===== src/rtl/multi_debounce.sv =====
// Multi-channel switch debouncer: shared tick prescaler, per-channel confirm FSM.
// Optional 2-flop input synchronizer enabled by defining DEBOUNCE_SYNC_EN.
module multi_debounce #(
   parameter int unsigned N_CH         = 4,
   parameter int unsigned TICK_DIV     = 10,
   parameter int unsigned STABLE_TICKS = 3
) (
   input  logic            clk,
   input  logic            rst,
   input  logic [N_CH-1:0] sw,
   output logic [N_CH-1:0] db,
   output logic [N_CH-1:0] rise,
   output logic [N_CH-1:0] fall,
   output logic            tick
);

   localparam int unsigned PW = $clog2(TICK_DIV);
   localparam int unsigned CW = $clog2(STABLE_TICKS + 1);
   localparam logic [PW-1:0] PreLast = PW'(TICK_DIV - 1);
   localparam logic [CW-1:0] CntLast = CW'(STABLE_TICKS - 1);

   typedef enum logic [1:0] {StS0, StW1, StS1, StW0} state_e;

   logic [PW-1:0]   pre_q, pre_d;
   logic [N_CH-1:0] s;
   state_e          state_q [N_CH];
   state_e          state_d [N_CH];
   logic [CW-1:0]   cnt_q   [N_CH];
   logic [CW-1:0]   cnt_d   [N_CH];
   logic [N_CH-1:0] db_d, rise_d, fall_d;

   assign tick  = (pre_q == PreLast);
   assign pre_d = tick ? '0 : pre_q + PW'(1);

   always_ff @(posedge clk or posedge rst) begin
      if (rst) pre_q <= '0;
      else     pre_q <= pre_d;
   end

`ifdef DEBOUNCE_SYNC_EN
   logic [N_CH-1:0] sync1_q, sync2_q;

   always_ff @(posedge clk or posedge rst) begin
      if (rst) begin
         sync1_q <= '0;
         sync2_q <= '0;
      end else begin
         sync1_q <= sw;
         sync2_q <= sync1_q;
      end
   end

   assign s = sync2_q;
`else
   assign s = sw;
`endif

   // State register
   always_ff @(posedge clk or posedge rst) begin
      if (rst) begin
         for (int i = 0; i < N_CH; i++) begin
            state_q[i] <= StS0;
            cnt_q[i]   <= '0;
         end
      end else begin
         for (int i = 0; i < N_CH; i++) begin
            state_q[i] <= state_d[i];
            cnt_q[i]   <= cnt_d[i];
         end
      end
   end

   // Next state: a reversal in W1/W0 wins over a simultaneous tick
   always_comb begin
      for (int i = 0; i < N_CH; i++) begin
         state_d[i] = state_q[i];
         cnt_d[i]   = cnt_q[i];
         unique case (state_q[i])
            StS0: begin
               if (s[i]) begin
                  state_d[i] = StW1;
                  cnt_d[i]   = '0;
               end
            end
            StW1: begin
               if (!s[i]) begin
                  state_d[i] = StS0;
                  cnt_d[i]   = '0;
               end else if (tick) begin
                  if (cnt_q[i] == CntLast) begin
                     state_d[i] = StS1;
                     cnt_d[i]   = '0;
                  end else begin
                     cnt_d[i] = cnt_q[i] + CW'(1);
                  end
               end
            end
            StS1: begin
               if (!s[i]) begin
                  state_d[i] = StW0;
                  cnt_d[i]   = '0;
               end
            end
            StW0: begin
               if (s[i]) begin
                  state_d[i] = StS1;
                  cnt_d[i]   = '0;
               end else if (tick) begin
                  if (cnt_q[i] == CntLast) begin
                     state_d[i] = StS0;
                     cnt_d[i]   = '0;
                  end else begin
                     cnt_d[i] = cnt_q[i] + CW'(1);
                  end
               end
            end
         endcase
      end
   end

   // Outputs, registered so they change on the acceptance edge
   always_comb begin
      db_d   = '0;
      rise_d = '0;
      fall_d = '0;
      for (int i = 0; i < N_CH; i++) begin
         db_d[i]   = (state_d[i] == StS1) || (state_d[i] == StW0);
         rise_d[i] = (state_q[i] == StW1) && (state_d[i] == StS1);
         fall_d[i] = (state_q[i] == StW0) && (state_d[i] == StS0);
      end
   end

   always_ff @(posedge clk or posedge rst) begin
      if (rst) begin
         db   <= '0;
         rise <= '0;
         fall <= '0;
      end else begin
         db   <= db_d;
         rise <= rise_d;
         fall <= fall_d;
      end
   end

endmodule


===== config.mk =====
export PLATFORM = ihp-sg13g2
export DESIGN_NAME = multi_debounce
export DESIGN_NICKNAME = d
export VERILOG_FILES = /design/src/rtl/multi_debounce.sv
export SDC_FILE = /design/constraint.sdc
export NUM_CORES = 1
export LEC_CHECK = 0
export ABC_AREA = 1
export BUFFER_PORTS_ARGS = -buffer_cell sg13g2_buf_2
export CAP_MARGIN = 5
export CORE_ASPECT_RATIO = 1.1
export CORE_UTILIZATION = 50
export DETAILED_ROUTE_END_ITERATION = 6
export PLACE_DENSITY = 0.76
export SLEW_MARGIN = 15
export SYNTH_ARGS = -nofsm -noshare
export SYNTH_HDL_FRONTEND = slang
export SYNTH_SLANG_ARGS = --single-unit

===== constraint.sdc =====
create_clock -name clk -period 0.9 [get_ports clk]
set_input_delay 0.09 -clock clk [delete_from_list [all_inputs] [get_ports clk]]
set_output_delay 0.09 -clock clk [all_outputs]
set_load 0.01 [all_outputs]

Word-level counts from Yosys, hierarchy flattened:

Cells that the tools add are included.
W data, S select, Z words.

* flip-flop bits (word level): 32
* output and inout port bits: 13

* add/subtract/negate cells: 5
* equal/unequal tests: 33
* mux-type cells: 65
* reduce and logical (&&, ||, !) cells: 24

Operators by type and width (number)
* $mux W2: 56
* $pmux W2 S4: 8
* $eq A2 B2 Y1 const B: 20
* $logic_not A2 Y1: 8
* $ne A2 B2 Y1 const B: 8
* $add A2 B1 Y2 const B: 4
* $eq A2 B1 Y1 const B: 4
* $logic_and A1 B1 Y1: 8
* $reduce_and A2 Y1: 4
* $add A4 B1 Y4 const B: 1
* $eq A4 B4 Y1 const B: 1
* $logic_or A1 B1 Y1: 4
* $mux W4: 1

Longest topological paths before layout:

Gate-level depths: netlist (run 1).

* depth after elaboration: 7
* mapped depth: 7
* mapped depth without buffers: 7

Least setup slack after synthesis (run 1):

OpenSTA, ideal clock, no wires.

* path type: register to register
* start point: reg pre_q[2]
* end point: reg rise[3]
* library setup time: 0.117 ns
* arrival: 0.751 ns
* slack: 0.032 ns
* stages on the path, launching flop included: 5
* path buffers: 0
* cell sequence: dfrbpq_1 nor2_2 nand2_2 nor3_2 and2_1

* cells in the longest elaborated chain, start to end: 6
* elaborated cells between the ends (all ways): 8

Ends and longest elaborated chain
* start: declaration: line 24 `logic [PW-1:0] pre_q, pre_d;`
* start signal: assignment: line 37 `else pre_q <= pre_d;`
* $eq A4 B4 Y1 *: line 32 `assign tick = (pre_q == PreLast);`
* $mux W2 (on tied branches): line 108, 89
* $mux W2 (on tied branches): line 105, 86
* $pmux W2 S4 *: line 78 `unique case (state_q[i])`
* $eq A2 B2 Y1 *: line 128 `rise_d[i] = (state_q[i] == StW1) && (state_d[i] == StS1);`
* $logic_and A1 B1 Y1 *: line 128
* net rise_d[3]: line 30 `logic [N_CH-1:0] db_d, rise_d, fall_d;`
* end signal: assignment: line 140 `rise <= rise_d;`
* end: declaration: line 12 `output logic [N_CH-1:0] rise,`

Mark *: on every way through the listed nets, which the timed path passes. The rest lies on a longest branch.
A chain may end at the register's enable or synchronous reset.

Worst setup path after layout (run 1):

* start point: reg pre_q[3]
* end point: out tick

* cells in the longest elaborated chain, start to end: 1

Ends and longest elaborated chain
* $eq A4 B4 Y1: line 32
* end: declaration: line 14 `output logic tick`

Every way passes these cells.

==> results of run 1 <==
==> area by class of cell <==
type	instances	area (um2)	share of cell area, %
Clock buffer	5	72.6	2.50
Inverter	24	145	4.99
Timing Repair Buffer	37	397	13.7
Sequential cell	28	1380	47.3
Multi-Input combinational cell	105	916	31.5
==> cells by family (layout without fill, tap and decap cells) <==
kind of cell / count (synthesis) / count (layout) / share of synthesized area (%)
buf+inv: 28 / 66 / 7.11
xor+xnor: 5 / 5 / 2.96
compound gates: 8 / 8 / 2.96
simple gates: 92 / 92 / 31.0
flops: 28 / 28 / 56.0
==> critical path: cells and delay by family (launching register included) <==
kind          cells  cell delay [ns]
flops             1             0.20
buf+inv           5             0.29
simple gates      2             0.13
==> flip-flops by register name, indices dropped and copies added, names as in the netlist <==
| name | count |
|---|---|
| cnt_q | 8 |
| state_q | 6 |
| fall | 4 |
| pre_q | 4 |
| rise | 4 |
| db | 2 |
==> timing repair <==
item,4_1_cts,5_1_grt
hold buffers,0,0
resized for setup,7,3
hold endpoints to repair,0,0
setup endpoints to repair,2,8
pin swaps,1,3
setup buffers,4,7
==> cell usage in the layout, fill, tap and decap left out <==
| master | instances |
|---|---|
| nand2_1 | 38 |
| dfrbpq_1 | 25 |
| inv_1 | 22 |
| buf_2 | 20 |
| nand3_1 | 16 |
| nor2_1 | 14 |
| buf_1 | 14 |
| nor3_1 | 10 |
| nand2_2 | 6 |
| buf_4 | 5 |
| o21ai_1 | 4 |
| a21oi_1 | 4 |
| nand2b_1 | 3 |
| xor2_1 | 3 |
| dfrbpq_2 | 3 |
| xnor2_1 | 2 |
| nor3_2 | 2 |
| buf_16 | 2 |
| inv_2 | 1 |
| nor2_2 | 1 |
| inv_8 | 1 |
| and2_1 | 1 |
| nor2b_2 | 1 |
| buf_8 | 1 |
==> worst max path at each step <==
stage,start,cells after the start,slack [ns],to
2_1_floorplan,pre_q[2],4,0.03,rise[3]
3_3_place_gp,pre_q[0],8,0.07,state_q[3]
3_5_place_dp,pre_q[0],8,0.01,rise[2]
4_1_cts,pre_q[0],7,0.0009,tick
5_1_grt,pre_q[3],7,-0.07,tick
6_report,pre_q[3],7,-0.009,tick
==> metal layers <==
layer | up-vias | track usage, % | share of wire, %
Metal5 | - | 0 | 0
Metal4 | 0 | 0 | 2.0
Metal2 | 456 | 12.7 | 58
Metal3 | 21 | 7.30 | 40
Metal1 | 603 | - | -
==> power by group <==
| part | switching, mW | internal, mW |
|---|---|---|
| Clock | 0.241 | 0.205 |
| Combinational | 0.0413 | 0.0203 |
| Sequential | 0.00290 | 1.65 |
| Total | 0.285 | 1.87 |
==> stage by stage <==
| stage | hold slack, ns | total power [mW] | worst slack [ns] | area, um2 |
|---|---|---|---|---|
| after global routing | 0.0178 | 2.23 | -0.0660 | 2910 |
| final | 0.0369 | 2.16 | -0.00873 | 2910 |
| after floorplan | 0.148 | 1.71 | 0.0317 | 2450 |
| after CTS | 0.0228 | 2.18 | 0.000941 | 2810 |
| after detailed placement | 0.232 | 1.73 | 0.0137 | 2670 |
| after global placement | 0.230 | 1.73 | 0.0733 | 2670 |
==> flow_summary.toml, run 1 <==
[worst_setup_path]
r2r-end = "fall[0]"
crit_type = "register to output port"
crit_slowest_cell = "dfrbpq_1"
r2r_slack_ns = 0.01
slowest_delay_ns = 0.20
cp.arrival_ns = 0.82
worst_r2r_path_depth = 8
worst_setup_path_end_kind = "output port"
startpoint_type = "register"
critPathMaxFanout = 5
r2r_start = "pre_q[3]"
critPathRequiredTime_ns = 0.81
crit_chain = "nand2_2 -> inv_2 -> nand2_2 -> buf_8 -> inv_8 -> buf_16 -> buf_16"

[drt]
wl_metal3_um = 1490
drtAntennaViolNets = 0
drc_errors = 0
first_iter_violations = 47
drt-pass1-iter-count = 4
metal2_length_um = 2150
wire_per_inst_um = 18.7
num_vias = 1080
finalWirelength_um = 3720
viasPerCell = 5.43
dr_wl_metal4_um = 73

[pwr]
powerDensity_nw_per_um2 = 743
p_leak_nw = 134
peakVddDrop_v = 0.00433

[synth]
syn_nets = 167
synthTopCellsByArea = "dfrbpq_1 56%, nand2_1 12%, nand3_1 5.9%"
synth.most_common_cell = "nand2_1"
yosysSeqAreaShare_pct = 56.0
synth_cell_type_count = 19
netlist_area_um2 = 2450
yosys.area.top_type_share_pct = 56.0
synth_cells = 161
netlist_top_cells_count = "39 x nand2_1, 28 x dfrbpq_1, 22 x inv_1, 16 x nand3_1, 14 x nor2_1"
synth_seq_cells = 28
syn_avg_cell_area_um2 = 15.2
ys.flop_type = "dfrbpq_1"
ys.warnings.count = 1
synth_largest_area_cell = "dfrbpq_1"

[place]
place_inst = 184
place.port_buffers = 18
dp_hpwl_um = 2690
finalWeightedCongestion = 0.497

[floorplanning]
die_x_um = 102
core_um2 = 4760
dieArea_um2 = 11000
die_y_um = 108
io_pins = 19
rows = 19
initial_utilization_pct = 51.5
taps = 0

[global_routing]
antenna_found_initial = 0
grt_max_degree = 9
grt_pass1_vias = 1035
grt_pass1_wl_um = 5970
grt_util_all_layers_pct = 4.82
grt_overflow = 0

[cts]
path_clk_slew_ns = 0.05
clkSinkCount = 28
cts-root-buf = "buf_4"
tritoncts = "done"
cts-htree-levels = 2
numCtsBuffers = 5
max-clock-path-buffers = 2
insertion_delay_ns = 0.20

[sta]
fmax_mhz = 1100
relSlewSlack_pct = 92.7
drv_slew = 0
drv_fanout = 0
min_period_over_period_pct = 101
hold_viol_final = 0
finalWorstSetupSlack_ns = -0.00873
fin_skew_ns = 0.00955
fin_tns_setup_ns = -0.00873
finalSetupViolCount = 1
worst_slew_pin_slew_ns = 0.183
fin_crit_ns = 0.909
rsz0062_at_grt = "true"

[layout]
area_delta_synth_final_pct = 18.7
final_cell_count_no_fill = 199
insertedDiodeCount = 0
fillers = 244
fin_util_pct = 61.1
fin_nets = 207
drive_gt1_share_pct = 21.6

[outcome]
status = "finished, violations left"
violations = "setup timing"

[worst_hold_path]
hp-start = "sw[0]"
holdCritPathClass = "primary input to register"
hold_end = "fall[0]"
hold_depth = 2

[flow_run]
drv_cap = 0
Note: power is estimated with default switching activity, not from simulation.
==> run 2, diff against run 1 <==
--- a/config.mk
+++ b/config.mk
@@ -12,6 +12,7 @@
 export CORE_UTILIZATION = 50
 export DETAILED_ROUTE_END_ITERATION = 6
 export PLACE_DENSITY = 0.76
+export RECOVER_POWER = 100
 export SLEW_MARGIN = 15
 export SYNTH_ARGS = -nofsm -noshare
 export SYNTH_HDL_FRONTEND = slang
==> flow_summary.toml, run 2 (same netlist as run 1, synthesis figures left out) <==
[outcome]
status = "finished, violations left"
violations = "setup timing"

[worst_setup_path]
worst_setup_path_end_kind = "output port"
cp.arrival_ns = 0.82
r2r_slack_ns = 0.01
slowest_delay_ns = 0.20
critPathRequiredTime_ns = 0.81
crit_type = "register to output port"
crit_chain = "nand2_2 -> inv_2 -> nand2_2 -> buf_8 -> inv_8 -> buf_16 -> buf_16"
crit_slowest_cell = "dfrbpq_1"
crit_family = "buffers and inverters"
startpoint_type = "register"
critPathMaxFanout = 5
path_buf_inv = 5

[global_routing]
grt_pass1_wl_um = 5970
grt_util_all_layers_pct = 4.82
grt_max_degree = 9
grt_pass1_vias = 1035
grt_overflow = 0
antenna_found_initial = 0

[place]
finalWeightedCongestion = 0.497
place.port_buffers = 18
dp_hpwl_um = 2690
place_inst = 184

[floorplanning]
rows = 19
die_y_um = 108
core_um2 = 4760
io_pins = 19
die_x_um = 102
dieArea_um2 = 11000
taps = 0
initial_utilization_pct = 51.5

[pwr]
peakVddDrop_v = 0.00432
power.internal_mw = 1.87
seq_power_share_pct = 76.5
p_sw_share_pct = 13.2
powerDensity_nw_per_um2 = 743
pwr-share-comb_pct = 2.8
p_leak_nw = 133
clkPwrFrac_pct = 20.7
switchingPower_uw = 285

[sta]
finalWorstSetupSlack_ns = -0.00868
hold_ws_ns = 0.0376
fin_crit_ns = 0.909
fin_skew_ns = 0.00952
hold_viol_final = 0
min_period_over_period_pct = 101
finalSetupViolCount = 1
worst_slew_pin_slew_ns = 0.183
drv_fanout = 0
fmax_mhz = 1100
relSlewSlack_pct = 92.7
rsz0062_at_grt = "true"
drv_slew = 0

[layout]
top_register = "cnt_q"
final_cell_count_no_fill = 199
insertedDiodeCount = 0
final_cell_mix = "38 x nand2_1, 25 x dfrbpq_1, 22 x inv_1"
area_delta_synth_final_pct = 18.6
fin_util_pct = 61.1
reg_top3 = "cnt_q: 8 flops, state_q: 6 flops"
largest_register_ffs = 8
fin_nets = 207
drive_gt1_share_pct = 21.1
final_common_cell = "nand2_1"

[cts]
insertion_delay_ns = 0.20
cts-root-buf = "buf_4"
numCtsBuffers = 5
path_clk_slew_ns = 0.05
clkSinkCount = 28
max-clock-path-buffers = 2
cts-htree-levels = 2
tritoncts = "done"

[worst_hold_path]
holdCritPathClass = "primary input to register"

[drt]
dr_wl_metal4_um = 84
wire_per_inst_um = 18.7
first_iter_violations = 57
drtAntennaViolNets = 0
finalWirelength_um = 3720
wl_metal3_um = 1480
metal2_length_um = 2150
viasPerCell = 5.43
num_vias = 1080
drt-pass1-iter-count = 4
dr.max_layer_used = "Metal4"
drc_errors = 0

[flow_run]
drv_cap = 0
[run 2: path summary, 6_finish.rpt]
check	startpoint	endpoint	cells past startpoint
worst max-delay path	pre_q[3]	tick	7
worst min-delay path	sw[0]	fall[0]	2
worst max register to register	pre_q[3]	fall[0]	8
worst min register to register	cnt_q[3]	cnt_q[3]	2
max in group asynchronous	rst	rise[1]	3
min in group asynchronous	rst	pre_q[2]	2
[run 2: metrics by stage]
step                      cell area, um2  worst slack, ns  total power, mW  setup TNS, ns
after global placement              2670           0.0733             1.73              0
after floorplan                     2450           0.0317             1.71              0
after detailed placement            2670           0.0137             1.73              0
after CTS                           2810         0.000941             2.18              0
after global routing                2910          -0.0660             2.23         -0.592
final                               2910         -0.00868             2.16       -0.00868
[run 2: power by group through the flow]
stage	combinational, mW	sequential (mW)	clock, mW
5_1_grt	0.0706	1.65	0.508
2_1_floorplan	0.0373	1.67	0
3_5_place_dp	0.0613	1.67	0
6_report	0.0613	1.65	0.446
4_1_cts	0.0615	1.65	0.466
3_3_place_gp	0.0593	1.67	0
[run 2: routing by layer]
layer,GRT usage (%),vias up
Metal1,-,603
Metal2,12.7,456
Metal3,7.30,21
Metal4,0,0
Metal5,0,-
[run 2: area by class of cell]
class | count | area, um2
Sequential cell | 28 | 1380
Inverter | 24 | 145
Fill cell | 245 | 1850
Timing Repair Buffer | 37 | 396
Clock buffer | 5 | 72.6
Multi-Input combinational cell | 105 | 916
[run 2: repair_timing]
action / CTS / global route
hold buffers: 0 / 0
endpoints found under the setup margin: 2 / 8
setup buffers: 4 / 7
resized for setup: 7 / 3
pin swaps: 1 / 3
==> run 3, diff against run 2 <==
--- a/config.mk
+++ b/config.mk
@@ -6,11 +6,11 @@
 export NUM_CORES = 1
 export LEC_CHECK = 0
 export ABC_AREA = 1
-export BUFFER_PORTS_ARGS = -buffer_cell sg13g2_buf_2
 export CAP_MARGIN = 5
 export CORE_ASPECT_RATIO = 1.1
-export CORE_UTILIZATION = 50
+export CORE_UTILIZATION = 54
 export DETAILED_ROUTE_END_ITERATION = 6
+export DONT_BUFFER_PORTS = 1
 export PLACE_DENSITY = 0.76
 export RECOVER_POWER = 100
 export SLEW_MARGIN = 15
==> flow_summary.toml, run 3 (same netlist as run 1, synthesis figures left out) <==
[sta]
worst_slew_pin_slew_ns = 0.222
drv_fanout = 0
finalSetupViolCount = 0
fin_skew_ns = 0.00882
fin_crit_ns = 0.863
hold_viol_final = 0
rsz0062_at_grt = "true"
min_period_over_period_pct = 95.9
fmax_mhz = 1160
drv_slew = 0
relSlewSlack_pct = 91.2

[cts]
clkSinkCount = 28
tritoncts = "done"
numCtsBuffers = 5
max-clock-path-buffers = 2
path_clk_slew_ns = 0.08
cts-root-buf = "buf_2"
insertion_delay_ns = 0.21
cts-htree-levels = 2

[pwr]
pwr-share-comb_pct = 3.1
fin_total_pwr_mw = 2.05
powerDensity_nw_per_um2 = 738
power.internal_mw = 1.77
seq_power_share_pct = 79.9
p_sw_share_pct = 13.6
peakVddDrop_v = 0.00447
switchingPower_uw = 280
clkPwrFrac_pct = 17.0
p_leak_nw = 112

[global_routing]
grt_pass1_vias = 1026
antenna_found_initial = 0
grt_util_all_layers_pct = 5.27
grt_overflow = 0
grt_max_degree = 9
grt_pass1_wl_um = 5870

[worst_setup_path]
path_buf_inv = 3
crit_type = "register to register"
critPathRequiredTime_ns = 1.00
crit_chain = "nand2_2 -> inv_2 -> nand2_2 -> buf_2 -> nor3_2 -> buf_1 -> nor2_1"
crit_top_cell = "nand2_2"
worst_setup_path_end_kind = "register"
crit_family = "simple AND/OR/NAND/NOR gates"
crit_slowest_cell = "dfrbpq_2"
cp.arrival_ns = 0.96
critPathMaxFanout = 5
startpoint_type = "register"
slowest_delay_ns = 0.21

[drt]
drc_errors = 0
num_vias = 1059
wl_metal3_um = 1530
first_iter_violations = 107
wire_per_inst_um = 19.8
viasPerCell = 5.54
drt-pass1-iter-count = 4
metal2_length_um = 2100
dr_wl_metal4_um = 153
finalWirelength_um = 3790
drtAntennaViolNets = 0

[floorplanning]
dieArea_um2 = 10500
die_x_um = 99.2
taps = 0
core_um2 = 4340
rows = 18
die_y_um = 106
initial_utilization_pct = 56.4
io_pins = 19

[place]
finalWeightedCongestion = 0.456
dp_hpwl_um = 2830
place.port_buffers = 0

[layout]
final_cell_mix = "37 x nand2_1, 24 x dfrbpq_1, 22 x inv_1"
final_common_cell = "nand2_1"
fillers = 224
largest_register_ffs = 8
drive_gt1_share_pct = 14.1
area_delta_synth_final_pct = 13.5
insertedDiodeCount = 0
top_register = "cnt_q"
reg_top3 = "cnt_q: 8 flops, state_q: 6 flops"
fin_nets = 199
fin_util_pct = 64.1

[flow_run]
drv_cap = 0

[outcome]
status = "finished, final reports clean"

[worst_hold_path]
holdCritPathClass = "primary input to register"
-- run 3: cell count changes in the layout (fill, tap and decap cells not counted), sizes merged --
cell,before,now
dlygate4sd3,0,4
buf,42,30
-- run 3: through the flow --
step	area [um2]	hold slack [ns]	setup TNS [ns]	worst slack, ns	std cells
final	2780	0.0615	0	0.0366	191
after floorplan	2450	0.148	0	0.0317	161
after CTS	2670	0.00234	0	0.000239	182
after global placement	2540	0.150	0	0.0208	172
after detailed placement	2540	0.151	-0.00339	-0.00339	172
after global routing	2780	0.0411	-0.0522	-0.0183	191
-- run 3: routing by layer --
layer | part of all wire, % | global-route usage (%)
Metal2 | 55 | 13.5
Metal3 | 40 | 8.05
Metal4 | 4.0 | 0.141
Metal5 | 0.053 | 0
-- run 3: power groups by stage --
stage          clock [mW]  combinational (mW)  sequential, mW
2_1_floorplan           0              0.0373            1.67
3_3_place_gp            0              0.0505            1.67
3_5_place_dp            0              0.0527            1.67
4_1_cts             0.366              0.0622            1.64
5_1_grt             0.404              0.0717            1.64
6_report            0.350              0.0631            1.64
-- run 3: worst paths after layout --
check                         start    endpoint  slack [ns]  depth (start not counted)
min in group asynchronous       rst    cnt_q[1]        0.09                          1
max in group asynchronous       rst  state_q[3]        0.39                          3
min                           sw[0]  state_q[6]        0.06                          3
max                        pre_q[3]  state_q[0]        0.04                          7
max reg2reg                pre_q[3]  state_q[0]        0.04                          7
min reg2reg                cnt_q[3]    cnt_q[3]        0.32                          2
-- run 3: repair_timing --
| item | in CTS | in global routing |
|---|---|---|
| hold buffers | 3 | 1 |
| endpoints found under the setup margin | 15 | 11 |
| pin swaps | 0 | 4 |
| hold endpoints to repair | 8 | 1 |
| gates resized for setup | 7 | 7 |
| setup buffers | 2 | 8 |
-- run 3: layout make-up --
type,count,area [um2],area share [%]
multi-input cells,105,913,32.8
flip-flops and latches,28,1380,49.5
repair buffers,29,301,10.8
inverters,24,145,5.22
clock buffers,5,45.4,1.63
-- run 3: worst min-delay path, stage by stage --
cell	delay (ns)
xor2_1	0.06
inv_1	0.06
a21oi_1	0.04
